[config.mk]
export PLATFORM = ihp-sg13g2
export DESIGN_NAME = apb_sin_lut_bank
export DESIGN_NICKNAME = d
export VERILOG_FILES = /design/src/rtl/apb_sin_pkg.sv /design/src/rtl/apb_sin_channel.sv /design/src/rtl/apb_sin_lut_bank.sv
export SDC_FILE = /design/constraint.sdc
export NUM_CORES = 1
export LEC_CHECK = 0
export BUFFER_PORTS_ARGS = -buffer_cell sg13g2_buf_2
export CORE_ASPECT_RATIO = 1.1
export CORE_MARGIN = 22
export CORE_UTILIZATION = 40
export CTS_CLUSTER_SIZE = 6
export DETAILED_ROUTE_END_ITERATION = 10
export PLACE_DENSITY = 0.64
export SYNTH_ARGS = -nofsm -noshare
export SYNTH_HDL_FRONTEND = slang
export SYNTH_SLANG_ARGS = --single-unit
[constraint.sdc]
create_clock -name pclk -period 3.2 [get_ports pclk]
set_input_delay 0.48 -clock pclk [delete_from_list [all_inputs] [get_ports pclk]]
set_output_delay 0.48 -clock pclk [all_outputs]
set_load 0.02 [all_outputs]
[src/rtl/apb_sin_pkg.sv]
// Shared constants, FSM state type and sign-extension helper for the APB sine LUT bank.
package apb_sin_pkg;

  localparam logic [31:0] ID_VALUE      = 32'h5A1B_0002;
  localparam int          OFF_ID        = 'h000;
  localparam int          OFF_STATUS    = 'h004;
  localparam int          CH_BASE       = 'h100;
  localparam int          LUT_BASE      = 'h800;
  localparam logic [3:0]  CH_CTRL       = 4'h0;
  localparam logic [3:0]  CH_STEP       = 4'h4;
  localparam logic [3:0]  CH_RESULT     = 4'h8;
  localparam int          CTRL_AUTO_BIT = 16;

  typedef enum logic [1:0] {
    ST_IDLE = 2'd0,
    ST_WAIT = 2'd1,
    ST_DONE = 2'd2
  } apb_state_e;

  // v holds a zero-extended w-bit value; replicate bit w-1 into the upper bits.
  function automatic logic [31:0] sext32(input logic [31:0] v, input int w);
    sext32 = $signed(v << (32 - w)) >>> (32 - w);
  endfunction

endpackage

[src/rtl/apb_sin_channel.sv]
// One readout channel: LUT index, step and auto-step flag with wrapping index advance.
module apb_sin_channel
  import apb_sin_pkg::*;
#(
  parameter int IDX_W = 3
) (
  input  logic             pclk,
  input  logic             preset,
  input  logic             ctrl_we,
  input  logic             step_we,
  input  logic             rd_step,
  input  logic [IDX_W-1:0] wr_index,
  input  logic             wr_auto,
  output logic [IDX_W-1:0] index,
  output logic [IDX_W-1:0] step,
  output logic             auto_mode
);

  always_ff @(posedge pclk) begin
    if (preset) begin
      index     <= '0;
      step      <= '0;
      auto_mode <= 1'b0;
    end else begin
      if (ctrl_we) begin
        index     <= wr_index;
        auto_mode <= wr_auto;
      end else if (rd_step && auto_mode) begin
        // IDX_W-bit add wraps modulo the LUT depth by construction.
        index <= index + step;
      end
      if (step_we) step <= wr_index;
    end
  end

endmodule

[src/rtl/apb_sin_lut_bank.sv]
// APB3 slave: software-loaded sine LUT shared by NUM_CH index/step readout channels.
module apb_sin_lut_bank
  import apb_sin_pkg::*;
#(
  parameter int DATA_W      = 16,
  parameter int LUT_DEPTH   = 8,
  parameter int NUM_CH      = 2,
  parameter int WAIT_STATES = 0,
  parameter int ADDR_W      = 12
) (
  input  logic              pclk,
  input  logic              preset,
  input  logic [ADDR_W-1:0] paddr,
  input  logic [31:0]       pwdata,
  input  logic              psel,
  input  logic              penable,
  input  logic              pwrite,
  output logic              pready,
  output logic              pslverr,
  output logic [31:0]       prdata,
  output logic [1:0]        state_dbg
);

  // Handshake: setup cycle (psel=1, penable=0) is taken in IDLE; the access is
  // performed once penable=1 and the wait counter is exhausted, and pready is
  // high for exactly one cycle afterwards. Dropping psel before that aborts.

  localparam int IDX_W = $clog2(LUT_DEPTH);

  apb_state_e        state;
  logic [3:0]        cnt;
  logic              err_q;
  logic [DATA_W-1:0] lut [LUT_DEPTH];

  logic [ADDR_W-1:0] addr;
  logic [3:0]        ch_num, ch_reg;
  logic [7:0]        lut_slot;
  logic [IDX_W-1:0]  lut_idx;
  logic              is_id, is_status, ch_region, ch_hit, lut_region, lut_hit;
  logic              wr_field_bad, acc_err, do_access, wr_ok, rd_ok;
  logic [31:0]       rd_data;
  logic [IDX_W-1:0]  sel_index, sel_step;
  logic              sel_auto;

  logic [IDX_W-1:0]  ch_index [NUM_CH];
  logic [IDX_W-1:0]  ch_step  [NUM_CH];
  logic              ch_auto  [NUM_CH];
  logic [NUM_CH-1:0] ctrl_we, step_we, rd_step;
  logic              unused_ok;

  assign unused_ok  = &{1'b0, pwdata, paddr[1:0]};
  assign state_dbg  = state;
  assign addr       = {paddr[ADDR_W-1:2], 2'b00};
  assign ch_num     = addr[7:4];
  assign ch_reg     = addr[3:0];
  assign lut_slot   = addr[9:2];
  assign lut_idx    = lut_slot[IDX_W-1:0];
  assign is_id      = addr == ADDR_W'(OFF_ID);
  assign is_status  = addr == ADDR_W'(OFF_STATUS);
  assign ch_region  = addr[ADDR_W-1:8] == (ADDR_W-8)'(CH_BASE >> 8);
  assign ch_hit     = 32'(ch_num) < NUM_CH;
  assign lut_region = addr[ADDR_W-1:10] == (ADDR_W-10)'(LUT_BASE >> 10);
  assign lut_hit    = 32'(lut_slot) < LUT_DEPTH;
  assign wr_field_bad = |(pwdata[15:0] >> IDX_W);

  assign do_access = (state == ST_WAIT) && psel && penable && (cnt == 4'd0);
  assign wr_ok     = do_access && pwrite && !acc_err;
  assign rd_ok     = do_access && !pwrite && !acc_err;

  always_comb begin
    sel_index = '0;
    sel_step  = '0;
    sel_auto  = 1'b0;
    for (int c = 0; c < NUM_CH; c++) begin
      if (ch_num == 4'(c)) begin
        sel_index = ch_index[c];
        sel_step  = ch_step[c];
        sel_auto  = ch_auto[c];
      end
    end
  end

  always_comb begin
    rd_data = '0;
    acc_err = 1'b0;
    if (is_id) begin
      rd_data = ID_VALUE;
      acc_err = pwrite;
    end else if (is_status) begin
      rd_data = {8'd0, 8'(IDX_W), 8'(NUM_CH), 7'd0, err_q};
    end else if (ch_region && ch_hit) begin
      case (ch_reg)
        CH_CTRL: begin
          rd_data = 32'(sel_index) | (32'(sel_auto) << CTRL_AUTO_BIT);
          acc_err = pwrite && wr_field_bad;
        end
        CH_STEP: begin
          rd_data = 32'(sel_step);
          acc_err = pwrite && wr_field_bad;
        end
        CH_RESULT: begin
          rd_data = sext32(32'(lut[sel_index]), DATA_W);
          acc_err = pwrite;
        end
        default: acc_err = 1'b1;
      endcase
    end else if (lut_region && lut_hit) begin
      rd_data = sext32(32'(lut[lut_idx]), DATA_W);
    end else begin
      acc_err = 1'b1;
    end
  end

  for (genvar c = 0; c < NUM_CH; c++) begin : g_ch
    logic ch_sel;
    assign ch_sel     = ch_region && (ch_num == 4'(c));
    assign ctrl_we[c] = wr_ok && ch_sel && (ch_reg == CH_CTRL);
    assign step_we[c] = wr_ok && ch_sel && (ch_reg == CH_STEP);
    assign rd_step[c] = rd_ok && ch_sel && (ch_reg == CH_RESULT);

    apb_sin_channel #(.IDX_W(IDX_W)) u_ch (
      .pclk      (pclk),
      .preset    (preset),
      .ctrl_we   (ctrl_we[c]),
      .step_we   (step_we[c]),
      .rd_step   (rd_step[c]),
      .wr_index  (pwdata[IDX_W-1:0]),
      .wr_auto   (pwdata[CTRL_AUTO_BIT]),
      .index     (ch_index[c]),
      .step      (ch_step[c]),
      .auto_mode (ch_auto[c])
    );
  end

  always_ff @(posedge pclk) begin
    if (preset) begin
      for (int i = 0; i < LUT_DEPTH; i++) lut[i] <= '0;
    end else if (wr_ok && lut_region) begin
      lut[lut_idx] <= pwdata[DATA_W-1:0];
    end
  end

  always_ff @(posedge pclk) begin
    if (preset) begin
      state   <= ST_IDLE;
      cnt     <= 4'd0;
      pready  <= 1'b0;
      pslverr <= 1'b0;
      prdata  <= '0;
      err_q   <= 1'b0;
    end else begin
      case (state)
        ST_IDLE: begin
          if (psel && !penable) begin
            state <= ST_WAIT;
            cnt   <= 4'(WAIT_STATES);
          end
        end
        ST_WAIT: begin
          if (!psel) begin
            state <= ST_IDLE;
          end else if (penable) begin
            if (cnt != 4'd0) begin
              cnt <= cnt - 4'd1;
            end else begin
              pready  <= 1'b1;
              pslverr <= acc_err;
              prdata  <= (pwrite || acc_err) ? 32'd0 : rd_data;
              state   <= ST_DONE;
              if (acc_err) err_q <= 1'b1;
              else if (pwrite && is_status && pwdata[0]) err_q <= 1'b0;
            end
          end
        end
        ST_DONE: begin
          pready  <= 1'b0;
          pslverr <= 1'b0;
          prdata  <= '0;
          state   <= ST_IDLE;
        end
        default: state <= ST_IDLE;
      endcase
    end
  end

endmodule

==> results of run 1 <==
## path summary, 6_finish.rpt
kind / depth (start not counted) / slack (ns) / end / start
max reg2reg: 7 / 1.08 / lut[3][5] / cnt[0]
max: 9 / 0.86 / lut[3][5] / paddr[6]
min: 2 / 0.27 / state_dbg[1] / preset
min reg2reg: 2 / 0.28 / prdata[0] / prdata[0]
## power by group
part	internal [mW]	total, mW	switching, mW
logic	0.102	0.214	0.112
registers	2.88	2.89	0.00281
clock network	1.49	2.21	0.711
total	4.48	5.30	0.826
## metal layers
| layer | track usage (%) | vias up |
|---|---|---|
| Metal2 | 19.2 | 3741 |
| Metal3 | 12.3 | 150 |
| Metal4 | 0.0709 | 0 |
| Metal5 | 0 | - |
| Metal1 | - | 4297 |
## registers in the layout, summed over array words and instances, names as in the netlist
signal	flops
cnt	4
err_q	1
g_ch.u_ch.auto_mode	2
g_ch.u_ch.index	6
g_ch.u_ch.step	6
lut	128
prdata	19
pready	1
pslverr	1
state_dbg	2
## layout by cell type, fill, tap and decap left out, types with 3 or more instances in the layout
cell type	instances
a21o_1	3
nand4_1	5
dfrbpq_1	170
buf_8	33
buf_16	16
a21oi_1	24
nor3_2	6
tiehi	170
nor4_1	3
or4_1	4
buf_2	74
nand2_1	127
nor2b_1	12
inv_1	17
a22oi_1	7
xnor2_1	9
xor2_1	4
nor2_2	3
or2_1	6
a221oi_1	15
buf_4	3
buf_1	106
nand2_2	46
nor4_2	7
o21ai_1	150
nand3_1	6
nand2b_1	139
nor2_1	39
mux2_1	96
nor3_1	15
and2_1	17
mux4_1	39
## stage by stage
stage / power [mW] / instance area [um2] / util, %
2_1_floorplan: 3.08 / 20300 / -
3_3_place_gp: 3.12 / 20400 / 43.3
3_5_place_dp: 3.12 / 20400 / 43.3
4_1_cts: 5.32 / 22000 / 46.6
5_1_grt: 5.44 / 22000 / 46.6
6_report: 5.30 / 22000 / 46.6
## area by class of cell
type | count | area, um2 | share of cell area [%]
Sequential cell | 170 | 8330 | 37.9
Inverter | 7 | 38.1 | 0.174
Timing Repair Buffer | 183 | 1480 | 6.76
Clock inverter | 10 | 54.4 | 0.248
Multi-Input combinational cell | 788 | 9310 | 42.4
Clock buffer | 49 | 1500 | 6.85
Tie cell | 170 | 1230 | 5.62
## Yosys cell counts (3+ instances only)
library cell    n  area (um2)
buf_4          10         145
buf_8          29         684
or4_1           4        58.1
nor2_2          3        32.7
xnor2_1         9         131
nand2_2        46         501
buf_1          54         392
a22oi_1         7        75.9
or2_1           6        54.4
xor2_1          4        58.1
a21oi_1        24         218
mux2_1         96        1740
mux4_1         39        1490
and2_1         17         154
nor2b_1        12         109
a21o_1          3        38.1
dfrbpq_1      170        8330
a221oi_1       15         218
buf_2          17         154
o21ai_1       150        1360
nand2_1       127         922
nand4_1         5        54.4
nor3_2          6        98.0
nand2b_1      139        1260
nor2_1         39         283
nor4_1          3        32.7
nor3_1         15         136
nand3_1         6        54.4
inv_1           7        38.1
nor4_2          7         152
## logic make-up (layout without fill, tap and decap cells)
group           after synthesis  after routing  synth area share (%)
compound gates              200            200                  10.1
mux                         135            135                  16.9
simple gates                440            440                  20.8
flops                       170            170                  43.7
other cells                   1            170                0.0381
xor+xnor                     13             13                 0.990
buf+inv                     117            249                  7.42
==> impl_summary.txt, run 1 <==
----------------------------------------------------
[Critical path]
  Cell at the slowest stage of the critical path ... nor4_2
  Data required time at the worst endpoint ... 3.44 ns
  Worst-path maximum fanout ... 8
  Largest stage delay, worst path ... 0.50 ns
  Arrival time at the worst endpoint ... 2.58 ns
  Kind of cell adding the most delay to the critical path ... simple AND/OR/NAND/NOR gates
  Most repeated library cell on the critical path ... nor3_2
  Kind of capture point of the worst setup path ... flop
  Cell Chain, Critical Path ... buf_2 > nor3_2 > nand3_1 > nor3_2 > nor2_2 > nor4_2 > buf_1 > nand2_1 > o21ai_1
  Type of the worst setup path ... in2reg
  Buffer and inverter count on the worst path ... 2
  Worst setup SP type ... input pin

[Pwr]
  Power density normalized to cell area ... 242 mW/mm2
  Max IR drop VDD ... 3.72 mV
  Static leakage ... 1680 nW

[Floorplanning]
  # rows ... 60
  Horiz. Die Dim ... 252 um
  Area of the placeable core ... 0.0471 mm2
  Die height ... 273 um
  Full die area ... 0.0688 mm2
  Top Ports ... 85
  Initial standard-cell utilization of the core ... 40.4%
  Number of tapcells ... 0

[Detailed routing]
  Via count of the routed design ... 8188
  Uppermost layer routed ... Metal4
  Sum of routed wire length over all layers ... 39.8 mm
  Post-detailed-route via-to-cell ratio ... 5.95
  DRT iter0 DRCs ... 453
  Metal2 Wirelength ... 20.8 mm
  Remaining number of nets flagged by the antenna check after routing ... 0
  Post-route DRC ... 0
  Metal4 WL ... 1.04 mm
  Count of TritonRoute iterations in the first routing pass ... 5
  Wire length per cell ... 28.9 um
  Length of routed Metal3 wiring ... 18.0 mm

[Clocking]
  Worst-Skew Late Latency ... 0.38 ns
  Post CTS Setup Buffer Count ... 0
  CTS Buf Count ... 49
  Post-CTS Hold Fix Bufs ... 0
  Clock transition at path regs ... 0.03 ns
  Clock tree from TritonCTS ... done
  Deepest clock path buffer count ... 3
  Post_cts resized ... 0
  Clk sink count ... 170
  H-tree levels ... 5
  Clock root buffer ... buf_8

[Finish]
  Final cell count without fillers ... 1377
  NumNets Final ... 1418
  Signed area change from the synthesized netlist to the final layout ... 15.2%
  Count of filler cells inserted in the layout ... 2783
  Share of layout cells above drive strength 1 ... 13.9%
  Number of inserted diodes ... 0

[STA]
  Final hold vios ... 0
  Final Slew Violations ... 0
  FMAX ... 427 MHz
  Hold Worst Slack ... 0.270 ns
  Period Utilization, post-route ... 73.1%
  Final WS setup ... 0.861 ns
  Number of max-fanout violations in the final report ... 1
  Accumulated negative setup slack ... 0 ns
  Worst rel slew slack ... 77.0%
  Final setup violating endpoints ... 0
  Setup clock skew after layout ... 0.00796 ns
  Setup repair after global routing missed its margin ... no
  Final critical delay including setup and external delays ... 2.34 ns
  Transition at the pin with the smallest max-transition slack ... 0.578 ns

[Logic synthesis]
  Share of the yosys chip area belonging to registers ... 43.7%
  Ys Warns ... 1
  Post-Syn Instances ... 1076
  Count of cell types in the netlist ... 37
  Average footprint of a synthesized cell ... 17.7 um2
  Synth Cell Area ... 0.0191 mm2
  Post-synthesis register bit count ... 170
  Prevailing post-synth register cell ... dfrbpq_1

[Placed design]
  RePlAce Congestion ... 0.545
  HPWL reported at the end of detailed placement ... 30.1 mm
  Pre-CTS setup slack ... 0.421 ns
  Cell count after placement ... 1318
  IO Port Bufs ... 67

[GRT]
  Via count of the first global-routing pass ... 8463
  Aggregate global-route resource usage ... 7.69%
  Wire length of the first global-routing pass ... 60.6 mm
  GR Overflow Total ... 0
  Maximum number of pins on one net before global-route repair ... 17
  Initial antenna violation count ... 0

[Flow run]
  Reported max-cap violation count ... 0

[Status]
  Violations in the final reports ... max-fanout violations
  Run status ... finished with violations

[Min path]
  Path class of the lowest-slack min-delay path ... in2reg

----------------------------------------------------
Note: power is estimated with default switching activity, not from simulation.
==> run 2: changes to the inputs <==
clock period = 2.2 ns   (was 3.2 ns; I/O delays follow)
==> impl_summary.txt, run 2 (synthesis results as in run 1) <==
----------------------------------------------------
[Critical path]
  Type of the worst setup path ... reg2reg
  Arrival time at the worst endpoint ... 2.04 ns (-0.54 ns)
  Number of cells on the critical path ... 8 (-1)
  Logic depth of the worst register-to-register path ... 8 (+1)
  Kind of capture point of the worst setup path ... flop
  Cell Chain, Critical Path ... nor4_2 > nand4_1 > or4_1 > nor4_2 > buf_8 > buf_4 > nand2_1 > o21ai_1
  Kind of cell adding the most delay to the critical path ... simple AND/OR/NAND/NOR gates
  Most repeated library cell on the critical path ... nor4_2
  Cell at the slowest stage of the critical path ... or4_1
  Data required time at the worst endpoint ... 2.43 ns (-1.01 ns)
  Largest stage delay, worst path ... 0.39 ns (-0.11 ns)
  Buffer and inverter count on the worst path ... 2 (unchanged)
  Worst setup SP type ... flop
  Worst-path maximum fanout ... 8 (unchanged)

[GRT]
  GR Overflow Total ... 0 (unchanged)
  Via count of the first global-routing pass ... 8634 (+2.0%)
  Initial antenna violation count ... 0 (unchanged)
  Aggregate global-route resource usage ... 7.81% (+0.12 points)
  Maximum number of pins on one net before global-route repair ... 17 (unchanged)
  Wire length of the first global-routing pass ... 61.5 mm (+1.5%)

[Floorplanning]
  Full die area ... 0.0688 mm2 (unchanged)
  Area of the placeable core ... 0.0471 mm2 (unchanged)
  Top Ports ... 85 (unchanged)
  Die height ... 273 um (unchanged)
  Number of tapcells ... 0 (unchanged)
  Horiz. Die Dim ... 252 um (unchanged)
  Initial standard-cell utilization of the core ... 40.4% (unchanged)
  # rows ... 60 (unchanged)

[STA]
  Final setup violating endpoints ... 0 (unchanged)
  Setup repair after global routing missed its margin ... no
  Transition at the pin with the smallest max-transition slack ... 0.503 ns (-0.0745 ns)
  Accumulated negative setup slack ... 0 ns (unchanged)
  FMAX ... 553 MHz
  Final Slew Violations ... 0 (unchanged)
  Final critical delay including setup and external delays ... 1.81 ns
  Setup clock skew after layout ... 0.00733 ns (-0.000638 ns)
  Number of max-fanout violations in the final report ... 1 (unchanged)
  Final hold vios ... 0 (unchanged)
  Period Utilization, post-route ... 82.1%
  Worst rel slew slack ... 79.9% (+3.0 points)

[Finish]
  Multi-input gate area ... 0.00931 mm2 (unchanged)
  FF+latch area ... 0.00833 mm2 (unchanged)
  Leading registers by flop count ... lut x128, prdata x19
  NumNets Final ... 1451 (+2.3%)
  Signed area change from the synthesized netlist to the final layout ... 18.9%
  Post-route cell area ... 0.0227 mm2 (+3.2%)
  Share of layout cells above drive strength 1 ... 16.7% (+2.8 points)
  Largest register FFs ... 128 (unchanged)
  Number of inserted diodes ... 0 (unchanged)
  Register containing the most flip-flops in the final layout ... lut
  Leading cell types in the layout, fill and taps excluded ... dfrbpq_1, tiehi, o21ai_1
  Count of filler cells inserted in the layout ... 2744 (-1.4%)

[Pwr]
  Max IR drop VDD ... 9.66 mV (+160%)
  Part of the power in the clock network ... 41.7% (about the same)
  Total power of the final layout ... 7.73 mW (+46%)
  Switching part of the total ... 15.8% (+0.18 points)
  Sequential share of power ... 54.3% (about the same)
  Power density normalized to cell area ... 341 mW/mm2 (+41%)
  Combinational Power Share ... 4.1% (about the same)
  Static leakage ... 1660 nW (-1.3%)
  Internal power of the cells ... 6.51 mW (+45%)
  Sw power ... 1.22 mW (+47%)

[Clocking]
  Deepest clock path buffer count ... 3 (unchanged)
  Clk sink count ... 170 (unchanged)
  Post_cts resized ... 0 (unchanged)
  Clock tree from TritonCTS ... done
  Worst-Skew Late Latency ... 0.38 ns (about the same)
  Clock transition at path regs ... 0.03 ns (about the same)
  CTS Buf Count ... 49 (unchanged)
  Post CTS Setup Buffer Count ... 0 (unchanged)
  Clock root buffer ... buf_8
  Post-CTS Hold Fix Bufs ... 0 (unchanged)
  H-tree levels ... 5 (unchanged)

[Status]
  Violations in the final reports ... max-fanout violations
  Run status ... finished with violations

[Detailed routing]
  Post-route DRC ... 0 (unchanged)
  Post-detailed-route via-to-cell ratio ... 5.88 (-1.2%)
  Sum of routed wire length over all layers ... 40.4 mm (+1.4%)
  Wire length per cell ... 28.6 um (-0.95%)
  DRT iter0 DRCs ... 456 (+0.66%)
  Count of TritonRoute iterations in the first routing pass ... 5 (unchanged)
  Remaining number of nets flagged by the antenna check after routing ... 0 (unchanged)
  Via count of the routed design ... 8287 (+1.2%)

[Min path]
  Hold Path Depth ... 2 (unchanged)
  Path class of the lowest-slack min-delay path ... in2reg

[Placed design]
  IO Port Bufs ... 67 (unchanged)
  HPWL reported at the end of detailed placement ... 30.5 mm (+1.1%)
  Placed Area ... 0.0211 mm2 (+3.5%)
  RePlAce Congestion ... 0.546 (+0.22%)

[Flow run]
  Reported max-cap violation count ... 0 (unchanged)

----------------------------------------------------
run 2: cell types whose count changed in the layout (fill, tap and decap cells not counted):
| cell | change |
|---|---|
| buf_2 | +13 |
| buf_4 | +7 |
| buf_8 | +24 |
| buf_1 | -11 |
run 2: worst reg2reg max path, stage delays in order (launching register included):
cell	delay (ns)
dfrbpq_1	0.21
nor4_2	0.24
nand4_1	0.23
or4_1	0.39
nor4_2	0.22
buf_8	0.14
buf_4	0.12
nand2_1	0.06
o21ai_1	0.06
run 2: power by group through the flow:
stage / sequential [mW] / clock (mW) / combinational, mW
3_5_place_dp: 4.23 / 0 / 0.308
6_report: 4.20 / 3.22 / 0.313
3_3_place_gp: 4.23 / 0 / 0.306
2_1_floorplan: 4.23 / 0 / 0.250
4_1_cts: 4.20 / 3.25 / 0.309
5_1_grt: 4.19 / 3.38 / 0.338
run 2: final timing paths:
path	start	endpoint	slack, ns
worst min-delay path	penable	state_dbg[0]	0.13
worst max-delay path	cnt[0]	lut[2][5]	0.39
worst max register to register	cnt[0]	lut[2][5]	0.39
worst min register to register	prdata[0]	prdata[0]	0.28
run 2: per-layer routing:
metal | GRT usage, % | vias to the layer above | wire length, um
Metal5 | 0 | - | 30
Metal3 | 12.5 | 130 | 18200
Metal2 | 19.6 | 3785 | 21400
Metal4 | 0 | 2 | 766
Metal1 | - | 4370 | -
run 2: final cells by class:
cell class / instances / area share [%]
tie cells: 170 / 5.45
clock inverters: 10 / 0.240
inverters: 7 / 0.168
multi-input cells: 788 / 41.1
flip-flops and latches: 170 / 36.8
clock buffers: 49 / 6.64
repair buffers: 216 / 9.67
run 2: metrics by stage:
stage	cells	hold WS (ns)	utilization (%)	setup slack, ns
2_1_floorplan	1245	0.278	-	0.523
3_3_place_gp	1351	0.276	44.8	0.239
3_5_place_dp	1351	0.279	44.8	0.201
4_1_cts	1410	0.0985	48.1	0.416
5_1_grt	1410	0.0976	48.1	0.306
6_report	1410	0.131	48.1	0.393
==> run 3: changes to the inputs <==
PLACE_DENSITY = 0.66   (was 0.64)
clock period = 1.6 ns   (was 2.2 ns; I/O delays follow)
==> impl_summary.txt, run 3 (synthesis results as in run 1) <==
----------------------------------------------------
[Clocking]
  Worst-Skew Late Latency ... 0.38 ns (about the same)
  Clock root buffer ... buf_8
  Deepest clock path buffer count ... 3 (unchanged)
  H-tree levels ... 5 (unchanged)
  Post-CTS Hold Fix Bufs ... 0 (unchanged)
  CTS Buf Count ... 49 (unchanged)
  Clk sink count ... 170 (unchanged)
  Clock tree from TritonCTS ... done
  Clock transition at path regs ... 0.03 ns (about the same)

[STA]
  Final hold vios ... 0 (unchanged)
  Setup repair after global routing missed its margin ... yes
  Number of max-fanout violations in the final report ... 1 (unchanged)
  Transition at the pin with the smallest max-transition slack ... 0.311 ns (-0.192 ns)
  Period Utilization, post-route ... 96.9%
  Setup clock skew after layout ... 0.0105 ns (+0.00321 ns)
  Final setup violating endpoints ... 0 (unchanged)
  FMAX ... 645 MHz
  Hold Worst Slack ... 0.0383 ns (-0.0923 ns)
  Worst rel slew slack ... 87.6% (+7.7 points)
  Final Slew Violations ... 0 (unchanged)
  Final critical delay including setup and external delays ... 1.55 ns

[Placed design]
  Placed Area ... 0.0221 mm2 (+4.8%)
  IO Port Bufs ... 67 (unchanged)
  RePlAce Congestion ... 0.540 (-1.1%)
  HPWL reported at the end of detailed placement ... 31.3 mm (+2.9%)

[GRT]
  Initial antenna violation count ... 0 (unchanged)
  Maximum number of pins on one net before global-route repair ... 17 (unchanged)
  Via count of the first global-routing pass ... 8732 (+1.1%)
  GR Overflow Total ... 0 (unchanged)
  Wire length of the first global-routing pass ... 61.3 mm (-0.32%)
  Aggregate global-route resource usage ... 7.71% (-0.10 points)

[Min path]
  Worst Hold Launch ... penable
  Path class of the lowest-slack min-delay path ... in2reg

[Detailed routing]
  Post-detailed-route via-to-cell ratio ... 5.76 (-2.0%)
  Count of TritonRoute iterations in the first routing pass ... 4 (-1)
  Post-route DRC ... 0 (unchanged)
  DRT iter0 DRCs ... 325 (-29%)
  Remaining number of nets flagged by the antenna check after routing ... 0 (unchanged)
  Via count of the routed design ... 8465 (+2.1%)
  Wire length per cell ... 27.3 um (-4.6%)
  Sum of routed wire length over all layers ... 40.2 mm (-0.55%)

[Finish]
  FF+latch area ... 0.00833 mm2 (unchanged)
  Register containing the most flip-flops in the final layout ... lut
  Multi-input gate area ... 0.00932 mm2 (+0.12%)
  Count of filler cells inserted in the layout ... 2650 (-3.4%)
  Signed area change from the synthesized netlist to the final layout ... 24.6%
  Leading cell types in the layout, fill and taps excluded ... dfrbpq_1, tiehi, o21ai_1
  Core occupancy in the finished layout ... 50.4% (+2.3 points)
  Number of inserted diodes ... 0 (unchanged)
  Post-route cell area ... 0.0238 mm2 (+4.8%)
  Leading registers by flop count ... lut x128, prdata x19
  NumNets Final ... 1511 (+4.1%)
  Largest register FFs ... 128 (unchanged)
  Share of layout cells above drive strength 1 ... 19.5% (+2.8 points)

[Critical path]
  Worst setup startpoint ... pwdata[10]
  Data required time at the worst endpoint ... 1.84 ns (-0.59 ns)
  Worst setup SP type ... input pin
  Worst-path maximum fanout ... 5 (-3)
  Launch point of the worst reg-to-reg path ... cnt[3]
  Arrival time at the worst endpoint ... 1.79 ns (-0.25 ns)
  Kind of capture point of the worst setup path ... flop
  Type of the worst setup path ... in2reg

[Pwr]
  Static leakage ... 1620 nW (-2.2%)
  Power density normalized to cell area ... 447 mW/mm2 (+31%)
  Max IR drop VDD ... 5.13 mV (-47%)
  Total power of the final layout ... 10.6 mW (+37%)

[Floorplanning]
  Full die area ... 0.0688 mm2 (unchanged)
  # rows ... 60 (unchanged)
  Die height ... 273 um (unchanged)
  Initial standard-cell utilization of the core ... 40.4% (unchanged)
  Number of tapcells ... 0 (unchanged)
  Area of the placeable core ... 0.0471 mm2 (unchanged)
  Horiz. Die Dim ... 252 um (unchanged)
  Top Ports ... 85 (unchanged)

[Status]
  Violations in the final reports ... max-fanout violations
  Run status ... finished with violations

[Flow run]
  Reported max-cap violation count ... 0 (unchanged)

----------------------------------------------------
-- run 3: metrics by stage --
| stage | setup TNS, ns | setup WS (ns) | instances |
|---|---|---|---|
| floorplan | 0 | 0.0131 | 1245 |
| global placement | -30.25 | -0.262 | 1404 |
| finish | 0 | 0.0490 | 1470 |
| CTS | 0 | 0.0331 | 1463 |
| global route | -0.0194 | -0.0194 | 1470 |
| detailed placement | -36.13 | -0.308 | 1404 |
-- run 3: final timing paths --
path                            slack [ns]  depth (start not counted)      endpoint
worst max-delay path                  0.05                         13     lut[6][6]
worst min-delay path                  0.04                          2  state_dbg[0]
worst max register to register        0.07                          9     lut[6][6]
worst min register to register        0.28                          2     prdata[2]
-- run 3: layout make-up --
type                            instances  area share (%)
Clock buffer                           49            6.33
Clock inverter                         10           0.229
Inverter                                7           0.160
Multi-Input combinational cell        788            39.2
Sequential cell                       170            35.1
Tie cell                              170            5.19
Timing Repair Buffer                  276            13.8
-- run 3: worst max-delay path: stages --
cell and delay (ns):
buf_2 0.08, nor4_2 0.14, buf_2 0.11, nand4_1 0.21, buf_4 0.14, nor3_2 0.10
nor2_2 0.10, buf_1 0.09, nor4_2 0.18, buf_4 0.17, buf_2 0.12, nand2_2 0.06
o21ai_1 0.04
-- run 3: power by group --
| part | switching, mW | total [mW] | internal, mW |
|---|---|---|---|
| registers | 0.00339 | 5.77 | 5.77 |
| clock network | 1.41 | 4.39 | 2.98 |
| logic | 0.235 | 0.466 | 0.231 |
-- run 3: repair_timing --
item / in CTS / in global routing
setup buffers: 0 / 7
gates resized for setup: 0 / 4
setup endpoints to repair: 0 / 21
-- run 3: per-layer routing --
layer,wire (um),up-vias,global-route usage (%)
Metal5,0,-,0
Metal4,777,0,0
Metal3,18200,139,12.6
Metal2,21200,3842,19.0
Metal1,-,4484,-
